File: src/rtl/cdc_mcp_scheduler.sv
// Round-robin front end for a multi-cycle-path toggle CDC channel: grants one requester at a time,
// pulses SYNC_O once and holds DATA_O until the crossing is done. Optional ACK mode: CDC_MCP_SCHED_ACK_EN.
module cdc_mcp_scheduler #(
    parameter int NUM_REQ     = 4,
    parameter int WIDTH       = 5,
    parameter int HOLD_CYCLES = 8,
    parameter int IDW         = $clog2(NUM_REQ)
) (
    input  logic                     CLK_I,
    input  logic                     RST_I,
    input  logic [NUM_REQ-1:0]       REQ_VALID_I,
    input  logic [NUM_REQ*WIDTH-1:0] REQ_DATA_I,
    output logic [NUM_REQ-1:0]       REQ_READY_O,
    output logic [WIDTH-1:0]         DATA_O,
    output logic                     SYNC_O,
    output logic [IDW-1:0]           SRC_ID_O,
    output logic                     BUSY_O
`ifdef CDC_MCP_SCHED_ACK_EN
    ,
    input  logic                     ACK_I
`endif
);

    // ST_HOLD is the fixed-length hold, or the wait for ACK_I in ACK mode
    typedef enum logic [1:0] {
        ST_IDLE,
        ST_ISSUE,
        ST_HOLD
    } state_t;

    state_t             state_q, state_d;
    logic [IDW-1:0]     last_grant_q, last_grant_d;
    logic [WIDTH-1:0]   data_q, data_d;
    logic [IDW-1:0]     src_id_q, src_id_d;
    logic               sync_q, sync_d;
    logic               busy_q, busy_d;

`ifndef CDC_MCP_SCHED_ACK_EN
    localparam int CW = $clog2(HOLD_CYCLES + 1);
    logic [CW-1:0]      cnt_q, cnt_d;
`endif

    logic [WIDTH-1:0]   req_data [NUM_REQ];
    logic [NUM_REQ-1:0] grant_onehot;
    logic               grant_vld;
    logic [IDW-1:0]     grant_idx;

    generate
        for (genvar gi = 0; gi < NUM_REQ; gi++) begin : g_req
            assign req_data[gi]     = REQ_DATA_I[gi*WIDTH +: WIDTH];
            assign grant_onehot[gi] = grant_vld && (grant_idx == IDW'(gi));
        end
    endgenerate

    // Search begins one past the last winner, wrapping at NUM_REQ
    always_comb begin
        int cand;
        grant_vld = 1'b0;
        grant_idx = '0;
        cand      = 0;
        for (int k = 0; k < NUM_REQ; k++) begin
            cand = int'(last_grant_q) + 1 + k;
            if (cand >= NUM_REQ) begin
                cand = cand - NUM_REQ;
            end
            if (!grant_vld && REQ_VALID_I[cand]) begin
                grant_vld = 1'b1;
                grant_idx = IDW'(cand);
            end
        end
    end

    always_comb begin
        state_d      = state_q;
        last_grant_d = last_grant_q;
        data_d       = data_q;
        src_id_d     = src_id_q;
        sync_d       = 1'b0;
`ifndef CDC_MCP_SCHED_ACK_EN
        cnt_d        = cnt_q;
`endif
        case (state_q)
            ST_IDLE: begin
                if (grant_vld) begin
                    data_d       = req_data[grant_idx];
                    src_id_d     = grant_idx;
                    last_grant_d = grant_idx;
                    sync_d       = 1'b1;
                    state_d      = ST_ISSUE;
                end
            end
            ST_ISSUE: begin
                state_d = ST_HOLD;
`ifndef CDC_MCP_SCHED_ACK_EN
                cnt_d   = CW'(HOLD_CYCLES - 1);
`endif
            end
            ST_HOLD: begin
`ifdef CDC_MCP_SCHED_ACK_EN
                if (ACK_I) begin
                    state_d = ST_IDLE;
                end
`else
                if (cnt_q == '0) begin
                    state_d = ST_IDLE;
                end else begin
                    cnt_d = cnt_q - CW'(1);
                end
`endif
            end
            default: state_d = ST_IDLE;
        endcase
        busy_d = (state_d != ST_IDLE);
    end

    always_ff @(posedge CLK_I) begin
        if (RST_I) begin
            state_q      <= ST_IDLE;
            last_grant_q <= IDW'(NUM_REQ - 1);
            data_q       <= '0;
            src_id_q     <= '0;
            sync_q       <= 1'b0;
            busy_q       <= 1'b0;
`ifndef CDC_MCP_SCHED_ACK_EN
            cnt_q        <= '0;
`endif
        end else begin
            state_q      <= state_d;
            last_grant_q <= last_grant_d;
            data_q       <= data_d;
            src_id_q     <= src_id_d;
            sync_q       <= sync_d;
            busy_q       <= busy_d;
`ifndef CDC_MCP_SCHED_ACK_EN
            cnt_q        <= cnt_d;
`endif
        end
    end

    assign REQ_READY_O = (state_q == ST_IDLE) ? grant_onehot : '0;
    assign DATA_O      = data_q;
    assign SRC_ID_O    = src_id_q;
    assign SYNC_O      = sync_q;
    assign BUSY_O      = busy_q;

endmodule

File: config.mk
export PLATFORM = ihp-sg13g2
export DESIGN_NAME = cdc_mcp_scheduler
export DESIGN_NICKNAME = d
export VERILOG_FILES = /design/src/rtl/cdc_mcp_scheduler.sv
export SDC_FILE = /design/constraint.sdc
export NUM_CORES = 1
export LEC_CHECK = 0
export BUFFER_PORTS_ARGS = -buffer_cell sg13g2_buf_2
export CORE_MARGIN = 20
export CORE_UTILIZATION = 44
export CTS_CLUSTER_SIZE = 5
export DETAILED_ROUTE_END_ITERATION = 12
export PLACE_DENSITY = 0.78
export SYNTH_ARGS = -nofsm -noshare
export SYNTH_HDL_FRONTEND = slang
export SYNTH_SLANG_ARGS = --single-unit
File: constraint.sdc
create_clock -name CLK_I -period 1.5 [get_ports CLK_I]
set_clock_uncertainty 0.2 [all_clocks]
set_input_delay 0 -clock CLK_I [delete_from_list [all_inputs] [get_ports CLK_I]]
set_output_delay 0 -clock CLK_I [all_outputs]
set_load 0.01 [all_outputs]
Word level (Yosys, flattened, before mapping):

Index checks and enable logic that the tools add are counted.

* shifts and indexed selects: 0
* equality and inequality tests: 6
* $mul: 0
* $lt $le $gt $ge: 9
* muxes and demuxes: 34
* reductions and logical operators: 18
* divide/modulo/power cells: 0
* bitwise gates (word level): 2
* add/sub/neg operators: 9

Operators by type and width (count)
* 32-bit by 4-bit less-than comparator with 1-bit output (second input constant): 4
* 32-bit 2-to-1 mux: 4
* 32-bit by 4-bit >= comparator with 1-bit output (second input constant): 3
* 32-bit by 4-bit subtractor with 32-bit output (second input constant): 3
* 32-bit by 2-bit adder with 32-bit output (second input constant): 1
* 32-bit by 3-bit adder with 32-bit output (second input constant): 1
* 1-bit 2-to-1 mux: 13
* 2-bit 2-to-1 mux: 6
* 5-bit binary-select mux with 2-bit select: 1
* 5-bit 2-to-1 mux: 2
* 1-bit binary-select mux with 2-bit select: 4
* 4-bit 2-to-1 mux: 2
* 4-bit case mux with 2 select lines: 1
* 1-bit logical AND: 7
* 2-bit equality test (second input constant): 3
* 2-bit case mux with 3 select lines: 1
* 4-bit by 3-bit subtractor with 5-bit output (second input constant): 1
* 3-bit by 2-bit adder with 4-bit output (second input constant): 1
* 2-bit by 1-bit equality test with 1-bit output (second input constant): 2
* 4-bit by 3-bit >= comparator with 1-bit output (second input constant): 1
* 2-bit zero test: 2
* 4-bit zero test: 1
* 2-bit AND reduction: 2
* 2-bit nonzero test: 2
* other kinds (8): 10

* bits in registers: 17
* memory bits (read-only): 0
* output and inout bits: 13
* memories kept: 0
* memory bits (writable): 0
* latch bits: 0
* input bits: 26

Logic depth before layout (Yosys ltp):

Gate-level depths: netlist of run 1.

* depth in word-level cells: 20
* mapped depth: 7
* gate-level depth less buffers: 5

Worst setup path after synthesis of run 1:

Ideal clock, no wire load.

* kind: reg-to-reg
* start point: reg last_grant_q[1]
* end point: reg data_q[0] (netlist: DATA_O[0])
* setup slack: 0.159 ns
* clock period less this slack: 1.341 ns
* data arrival time: 1.003 ns
* library setup time: 0.138 ns
* cell stages (with the launch flop): 8
* path buffers: 2
* cell sequence: dfrbpq_1 nand2b_1 a21o_1 a221oi_1 buf_4 buf_16 mux2_1 a221oi_1

* word-level cells in the longest chain between the ends: 20

RTL lines
* from (decl): RTL line 32 `logic [IDW-1:0] last_grant_q, last_grant_d;`
* from (signal assigned): RTL line 119 `last_grant_q <= IDW'(NUM_REQ - 1);`
* from (signal assigned): RTL line 129 `last_grant_q <= last_grant_d;`
* 2-bit by 1-bit adder with 3-bit output (*): RTL line 62 `cand = int'(last_grant_q) + 1 + k;`
* branches (longest 19 deep; another with 32-bit by 2-bit adder with 32-bit output)
* to (signal assigned): RTL line 130 `data_q <= data_d;`
* to (decl): RTL line 33 `logic [WIDTH-1:0] data_q, data_d;`

Every way passes the cells marked *. The select of a mux whose other input is x is not followed.
A chain may end at the register's enable or synchronous reset.

Worst setup path in the final report of run 1:

* start point: in REQ_VALID_I[2]
* end point: reg data_q[0] (netlist: DATA_O[0])

* word-level cells in the longest chain between the ends: 17

RTL lines
* from (decl): RTL line 11 `input logic [NUM_REQ-1:0] REQ_VALID_I,`
* 1-bit binary-select mux with 2-bit select: RTL line 66 `if (!grant_vld && REQ_VALID_I[cand]) begin`
* 1-bit 2-to-1 mux (implied by the code) (2 in series): RTL line 66
* 1-bit 2-to-1 mux: RTL line 66
* 1-bit zero test: RTL line 66
* 1-bit logical AND: RTL line 66
* 1-bit 2-to-1 mux: RTL line 66
* 1-bit zero test: RTL line 66
* 1-bit logical AND: RTL line 66
* 1-bit 2-to-1 mux: RTL line 66
* 1-bit zero test: RTL line 66
* 1-bit logical AND: RTL line 66
* 2-bit 2-to-1 mux: RTL line 66
* 2-bit NOT with 3-bit output (implied by the code): RTL line 85 `data_d = req_data[grant_idx];`
* 5-bit binary-select mux with 2-bit select: RTL line 85
* 5-bit 2-to-1 mux (implied by the code) (2 in series): RTL line 85

Several ways; a longest one is shown, not always the timed one. The select of a mux whose other input is x is not followed.

==> impl_metrics.ini, run 1 <==
[power_and_ir_drop]
internal_power_uw = 948.8
leakagePower_nw = 91.49
p_switching_uw = 281.7
p_comb_frac = 0.275
total_power_mw = 1.231
switching_share = 0.2289
peakVddDrop_v = 0.003606
power_density_nw_per_um2 = 438.7
p_clk_frac = 0.139
seqPwrFrac = 0.586

[route]
drt_iter0_markers = 38
via_count = 1061
drcViolationCount = 0
routedWlPerCell_um = 19.72
drt_pass1_iterations = 5
avgViaCountPerCell = 4.958
drt-total-wl_mm = 4.221
ant_nets = 0

[cts]
cts_buffers = 5
clk_latency_ns = 0.18
clockBufferDepth = 2
clkSinkCount = 17
htreeDepth = 2
cts_tree = done
clkTransAtPathRegs_ns = 0.05
cts-root-buf = buf_2

[sta]
final_max_slew_viol_count = 0
post-route-min-period_ns = 1.470
tightest_slew_ns = 0.2086
max_freq_mhz = 680.4
hold_ws_ns = 0.02302
finalHoldViolations = 0
finalSetupViolCount = 0
fin_crit_sh = 0.9798
max_slew_margin = 0.9168
fanout_violations = 0

[cells_and_area]
mostFrequentLayoutCell = buf_2
fin_nets = 239
diodes = 0
nFillCells = 192
area_growth_syn_to_layout_pct = 48.51
drive_above_1_share = 0.2710
instances_no_fill = 214
final_cell_mix = 46 x buf_2, 28 x inv_1, 22 x dlygate4sd3_1
fin_area_sq_um = 2805
postLayoutCoreUtil = 0.7105

[global_routing]
grt-ovfl-total = 0
grt_first_pass_wirelength_mm = 6.681
grt_pass1_vias = 1089
grt_max_degree = 9
antenna_found_initial = 0
grt_util_all_layers = 0.05634

[die]
die_w_um = 105.5
core_area_sq_um = 3948
rows = 16
fp.dieH_um = 105.5
tap_cells = 0
dieArea_sq_um = 11130
initial_core_util = 0.4784
ios = 39

[logic_synthesis]
synth_ff_type = dfrbpq_1
yosys_warnings = 1
ys_seq_elements = 17
synthSimpleGateAreaFrac = 0.1643
yosysTopAreaCell = dfrbpq_1
synth.distinct_cells = 27
synth.top_cell.area_share = 0.4409
synth-compound-area-share = 0.1767
synth_comb_area_leader = compound AO/OA/AOI/OAI gates
syn-cell-area_sq_um = 1889
synthMuxAreaShare = 0.1018
synthTopCellsByArea = dfrbpq_1 44%, inv_1 7.2%, mux2_2 6.3%
ys_seq_area_frac = 0.4409
synth.avg_cell_area_sq_um = 15.23
synthCells = 124
synth_xor_area_frac = 0

[place]
portBuffers = 38
place_congestion = 0.5853
placed_area_sq_um = 2326
dp.cells = 180
dp_hpwl_mm = 3.235

[setup_path]
start_kind = input port
cp-end-kind = flop
cp_data_required_time_ns = 1.35
cp.arrival_ns = 1.32
path_max_fanout = 4
worst-setup-path-type = in -> reg

[flow_run]
drv_cap = 0

[hold_path]
holdCritPathClass = in -> reg

[outcome]
status = complete, no violations
==> cell families after synthesis <==
logic type | count (synthesis)
AND/OR/NAND/NOR | 35
flip-flops | 17
other | 1
multiplexers | 10
buffers and inverters | 29
AO/OA/AOI/OAI | 32
==> power groups by stage <==
stage	combinational, mW	sequential, mW	clock [mW]
2_1_floorplan	0.193	0.731	0
3_3_place_gp	0.279	0.728	0
3_5_place_dp	0.287	0.730	0
4_1_cts	0.322	0.720	0.180
5_1_grt	0.373	0.725	0.204
6_report	0.338	0.721	0.172
==> synthesized netlist by cell type (4+ instances only) <==
cell type	instances
inv_1	25
dfrbpq_1	17
o21ai_1	12
a21oi_1	11
nor2_1	9
a221oi_1	7
mux2_2	6
nand2_1	6
and2_1	4
mux2_1	4
nand2b_1	4
==> worst max-delay path: stages <==
cell and delay (ns):
dlygate4sd3_1 0.36, buf_2 0.10, nand2b_1 0.06, a21o_1 0.12, a221oi_1 0.12, buf_2 0.13
buf_1 0.10, mux2_2 0.18, a221oi_1 0.15
==> final timing paths <==
check	start	endpoint	slack (ns)	cells past startpoint
min reg2reg	cnt_q[3]	cnt_q[3]	0.10	2
max reg2reg	last_grant_q[1]	DATA_O[0]	0.08	7
min	REQ_VALID_I[0]	SYNC_O	0.02	4
max	REQ_VALID_I[2]	DATA_O[0]	0.03	9
==> state kept, by name, summed over array words and instances (netlist names) <==
signal,cells
DATA_O,5
cnt_q,4
SRC_ID_O,2
last_grant_q,2
state_q,2
BUSY_O,1
SYNC_O,1
==> per-layer routing <==
layer / up-vias / track usage / wire length (um) / part of all wire
Metal2: 454 / 0.1548 / 2433 / 0.58
Metal5: - / 0 / 0 / 0
Metal3: 21 / 0.08066 / 1693 / 0.40
Metal4: 0 / 0 / 95 / 0.023
Metal1: 586 / - / - / -
==> timing repair <==
action	4_1_cts	5_1_grt
hold buffers	22	0
hold endpoints to repair	17	0
resized for setup	0	4
setup endpoints to repair	0	8
setup buffers	0	4
==> stage by stage <==
stage	TNS (ns)	setup slack, ns
6_report	0	0.03037
5_1_grt	-0.03198	-0.01558
4_1_cts	0	0.001805
3_5_place_dp	0	0.06183
3_3_place_gp	0	0.08552
2_1_floorplan	0	0.1590
==> area by class of cell <==
cell class | count | area [sq um] | share of cell area
timing repair buffer | 70 | 798.3 | 0.2846
multi-input combinational | 77 | 852.8 | 0.3040
clock buffer | 5 | 45.36 | 0.01617
clock inverter | 3 | 16.33 | 0.005821
tie | 17 | 123.4 | 0.04398
sequential | 17 | 832.8 | 0.2969
inverter | 25 | 136.1 | 0.04851
Note: power is estimated with default switching activity, not from simulation.
==> inputs of run 2 (changes only) <==
Settings changed: PLACE_DENSITY 0.78 to 0.81.
Clock period 1.5 ns to 1.2 ns, I/O delays scaled along.
==> run 2 against run 1 <==
Net effect:
- the run now ends with setup timing unresolved
- non-clock buffer count up 18
- sequential share of layout area shrank 2.1 points
- via count increased by 15%
- critical path depth fell by 2
- worst setup slack worse by 0.32 ns
- sequential cell count unchanged
- core utilization increased by 5.8 points
- combinational power is 58% higher
- highest routed layer is now Metal5
==> impl_metrics.ini, run 2 (synthesis gave the netlist of run 1 again) <==
[global_routing]
grt_util_metal2 = 0.1753
grt_pass1_vias = 1213
grt-busiest-layer = Metal2
antenna_found_initial = 0
grt_util_all_layers = 0.06359
grt-ovfl-total = 0
groute.layer.metal4.usage = 0.004014
grt_max_degree = 9
grt_first_pass_wirelength_mm = 7.617
use_metal3 = 0.08760

[cells_and_area]
final_cell_mix = 50 x buf_2, 28 x inv_1, 21 x dlygate4sd3_1
mostFrequentLayoutCell = buf_2
diodes = 0
instances_no_fill = 232
fin_nets = 257
nFillCells = 154
drive_above_1_share = 0.3319
seqCellArea_sq_um = 836.4
fin_area_sq_um = 3034
multi_input_area_sq_um = 892.7
largest_reg_flops = 5
area_growth_syn_to_layout_pct = 60.61

[power_and_ir_drop]
p_clk_frac = 0.136
p_switching_uw = 406.1
seqPwrFrac = 0.542
total_power_mw = 1.660
peakVddDrop_v = 0.004405
leakagePower_nw = 86.02
switching_share = 0.2447
internal_power_mw = 1.254
power_density_nw_per_um2 = 547.1
p_comb_frac = 0.322

[place]
dp.cells = 191
portBuffers = 38
pre_cts_ws_ns = -0.2498
placed_area_sq_um = 2424
dp_hpwl_mm = 3.529
place_congestion = 0.6087

[die]
core_area_sq_um = 3948
dieArea_sq_um = 11130
tap_cells = 0
fp.dieH_um = 105.5
die_w_um = 105.5
ios = 39
initial_core_util = 0.4784
rows = 16

[route]
route.metal3.wl_mm = 1.964
avgViaCountPerCell = 5.237
ant_nets = 0
drt_pass1_iterations = 4
detailroute.wirelength.metal4_um = 163
routedWlPerCell_um = 21.17
via_count = 1215
drt-total-wl_mm = 4.912
drt_iter0_markers = 64
drcViolationCount = 0
wl_metal2_mm = 2.778

[sta]
fin_crit_sh = 1.238
final_max_slew_viol_count = 0
rsz0062_at_grt = yes
hold_ws_ns = 0.04058
fanout_violations = 0
max_freq_mhz = 672.9
post-route-min-period_ns = 1.486
finalHoldViolations = 0
fin_ws_ns = -0.2862
tightest_slew_ns = 0.2562
max_slew_margin = 0.8978
finalSetupViolCount = 13

[flow_run]
drv_cap = 0

[cts]
clkSinkCount = 17
clkTransAtPathRegs_ns = 0.07
cts-root-buf = buf_2
htreeDepth = 2
clk_latency_ns = 0.19
clockBufferDepth = 2
cts_tree = done
cts_buffers = 5

[setup_path]
start_kind = flop
r2r_slack_ns = -0.29
r2r-end = DATA_O[2]
cp.arrival_ns = 1.35
cp-end-kind = flop
cp_data_required_time_ns = 1.06
path_max_fanout = 3
worst-setup-path-type = reg -> reg
r2r_start = last_grant_q[1]
r2r_cells = 7

[hold_path]
whs_endpoint = SRC_ID_O[0]
hold_start = REQ_VALID_I[0]
holdCritPathClass = in -> reg
min_path_cells = 5

[outcome]
failed_checks = setup timing
status = finished, violations left
run 2: cell types whose count changed in the layout (fill, tap and decap cells not counted), sizes merged:
cell,change
buf,+19
dlygate4sd3,-1
run 2: stage by stage:
| stage | setup TNS, ns | util |
|---|---|---|
| 6_report | -2.525 | 0.7684 |
| 3_3_place_gp | -1.297 | 0.6140 |
| 4_1_cts | -2.539 | 0.7233 |
| 2_1_floorplan | -0.6130 | - |
| 5_1_grt | -3.677 | 0.7684 |
| 3_5_place_dp | -1.714 | 0.6140 |
run 2: worst max-delay path, stage by stage (launching register included):
cell	delay, ns
dfrbpq_2	0.21
nand2b_1	0.09
a21o_1	0.11
a221oi_1	0.21
buf_2	0.16
buf_2	0.08
mux2_2	0.17
a221oi_1	0.13
run 2: per-layer routing:
layer / up-vias / part of all wire
Metal5: - / 0.0010
Metal1: 622 / -
Metal2: 554 / 0.57
Metal4: 2 / 0.033
Metal3: 37 / 0.40
run 2: how the worst max path moves through the flow:
stage	to	slack, ns	start	cells past startpoint
after floorplan	DATA_O[0]	-0.13	last_grant_q[1]	7
after global placement	DATA_O[1]	-0.20	last_grant_q[1]	6
after detailed placement	DATA_O[3]	-0.25	last_grant_q[1]	6
after CTS	DATA_O[4]	-0.28	last_grant_q[1]	6
after global routing	DATA_O[0]	-0.39	last_grant_q[1]	7
final	DATA_O[2]	-0.29	last_grant_q[1]	7
run 2: timing repair:
item	in CTS	in global routing
cloned	0	0
setup endpoints to repair	13	16
setup buffers	3	9
hold buffers	20	1
hold endpoints to repair	17	1
resized for setup	6	18
pin swaps	6	4
run 2: final cells by class:
cell class                      instances  area share
Clock inverter                          3    0.005383
Tie cell                               17     0.04067
Sequential cell                        17      0.2757
Clock buffer                            5     0.01495
Multi-Input combinational cell         77      0.2943
Inverter                               25     0.04486
Timing Repair Buffer                   88      0.3242
run 2: power by group through the flow:
stage	Clock (mW)	Combinational (mW)	Sequential [mW]
finish	0.226	0.534	0.900
global route	0.255	0.585	0.906
CTS	0.233	0.456	0.898
detailed placement	0	0.400	0.908
global placement	0	0.385	0.905
floorplan	0	0.241	0.915
==> inputs of run 3 (changes only) <==
Settings changed: MAX_ROUTING_LAYER set to Metal4.
==> run 3 against run 2 <==
Net effect:
- combinational power about the same
- wire length is 0.14% higher
- global-route usage rose by 2.5 points
- cell count fell by 0.43%
- core utilization down 0.23 points
- power fell by 0.31%
- hold slack better by 0.0042 ns
- critical path type unchanged
- sequential cell count unchanged
- the run still ends with setup timing unresolved
- final area fell by 0.30%
==> impl_metrics.ini, run 3 (synthesis gave the netlist of run 1 again) <==
[route]
ant_nets = 0
drt_iter0_markers = 65
drt_pass1_iterations = 4
avgViaCountPerCell = 5.216
routedWlPerCell_um = 21.29
drt-total-wl_mm = 4.919
drcViolationCount = 0
via_count = 1205

[hold_path]
min_path_cells = 5
whs_endpoint = SRC_ID_O[0]
holdCritPathClass = in -> reg
hold_start = REQ_VALID_I[0]

[setup_path]
cp.arrival_ns = 1.34
r2r_slack_ns = -0.28
start_kind = flop
cp_top_family = compound AO/OA/AOI/OAI gates
r2r-end = DATA_O[2]
max_stage_delay_ns = 0.21
worst-setup-path-type = reg -> reg
crit_buf_inv = 2
cpMaxStageDelayCell = dfrbpq_2
r2r_start = last_grant_q[1]
cp_data_required_time_ns = 1.06
r2r_cells = 7
cp-end-kind = flop
path_max_fanout = 3
worstPathCellList = nand2b_1, a21o_1, a221oi_1, buf_2, buf_2, mux2_2, a221oi_1

[cells_and_area]
drive_above_1_share = 0.3290
diodes = 0
mostFrequentLayoutCell = buf_2
instances_no_fill = 231
final_cell_mix = 49 x buf_2, 28 x inv_1, 21 x dlygate4sd3_1
fin_nets = 256
fin_area_sq_um = 3025
nFillCells = 157
area_growth_syn_to_layout_pct = 60.13
postLayoutCoreUtil = 0.7661
largest_reg_flops = 5

[die]
die_w_um = 105.5
tap_cells = 0
core_area_sq_um = 3948
ios = 39
rows = 16
dieArea_sq_um = 11130
initial_core_util = 0.4784
fp.dieH_um = 105.5

[sta]
max_slew_margin = 0.8896
fin_ws_ns = -0.2846
fanout_violations = 0
hold_ws_ns = 0.04475
finalHoldViolations = 0
fin_crit_sh = 1.237
post-route-min-period_ns = 1.485
finalSetupViolCount = 13
final_max_slew_viol_count = 0
tightest_slew_ns = 0.2769
timing.setup.tns_ns = -2.499
rsz0062_at_grt = yes
max_freq_mhz = 673.6

[power_and_ir_drop]
power_density_nw_per_um2 = 547.1
peakVddDrop_v = 0.004410
total_power_mw = 1.655
p_switching_uw = 403.2
switching_share = 0.2436
internal_power_mw = 1.252
seqPwrFrac = 0.543
p_comb_frac = 0.322
p_clk_frac = 0.135
leakagePower_nw = 86.25

[cts]
cts_tree = done
clkTransAtPathRegs_ns = 0.06
clockBufferDepth = 2
clkSinkCount = 17
cts_buffers = 5
clk_latency_ns = 0.19
cts-root-buf = buf_2
htreeDepth = 2

[outcome]
status = finished, violations left
failed_checks = setup timing

[place]
placed_area_sq_um = 2424
pre_cts_ws_ns = -0.2498
portBuffers = 38
dp.cells = 191
place_congestion = 0.7661
dp_hpwl_mm = 3.529

[global_routing]
grt_first_pass_wirelength_mm = 7.632
grt_util_all_layers = 0.08896
antenna_found_initial = 0
grt-ovfl-total = 0
grt_max_degree = 9
grt_pass1_vias = 1220

[flow_run]
drv_cap = 0
run 3: changes by cell type in the layout (fill, tap and decap cells not counted), sizes merged:
cell	delta
buf	-1
run 3: area by class of cell:
type	count	area, sq um	area share
clock inverters	3	16.33	0.005399
multi-input cells	77	892.7	0.2951
inverters	25	136.1	0.04499
clock buffers	5	45.36	0.01500
repair buffers	87	974.3	0.3221
tie cells	17	123.4	0.04079
flip-flops and latches	17	836.4	0.2765
run 3: timing repair:
action,4_1_cts,5_1_grt
setup buffers,3,8
resized for setup,6,17
pin swaps,6,4
endpoints found under the hold margin,17,1
hold buffers,20,1
setup endpoints to repair,13,16
run 3: metal layers:
| layer | share of wire | GRT usage | wire, um | vias to the layer above |
|---|---|---|---|---|
| Metal1 | - | - | - | 620 |
| Metal2 | 0.56 | 0.1762 | 2773 | 541 |
| Metal3 | 0.40 | 0.08727 | 1956 | 44 |
| Metal4 | 0.038 | 0.004014 | 189 | 0 |
| Metal5 | 0 | - | 0 | - |
run 3: worst max-delay path by stage:
stage	start	end	slack, ns	depth (start not counted)
CTS	last_grant_q[1]	DATA_O[4]	-0.28	6
detailed placement	last_grant_q[1]	DATA_O[3]	-0.25	6
floorplan	last_grant_q[1]	DATA_O[0]	-0.13	7
global route	last_grant_q[1]	DATA_O[0]	-0.39	7
global placement	last_grant_q[1]	DATA_O[1]	-0.20	6
finish	last_grant_q[1]	DATA_O[2]	-0.28	7
run 3: power by group through the flow:
stage          registers [mW]  logic, mW  clock network, mW
2_1_floorplan           0.915      0.241                  0
3_3_place_gp            0.905      0.385                  0
3_5_place_dp            0.908      0.400                  0
4_1_cts                 0.898      0.456              0.233
5_1_grt                 0.904      0.582              0.255
6_report                0.899      0.532              0.223
run 3: worst min-delay path, stage by stage:
cell     delay (ns)
buf_2          0.07
nor4_1         0.07
nor2b_2        0.10
buf_8          0.11
a21oi_2        0.05
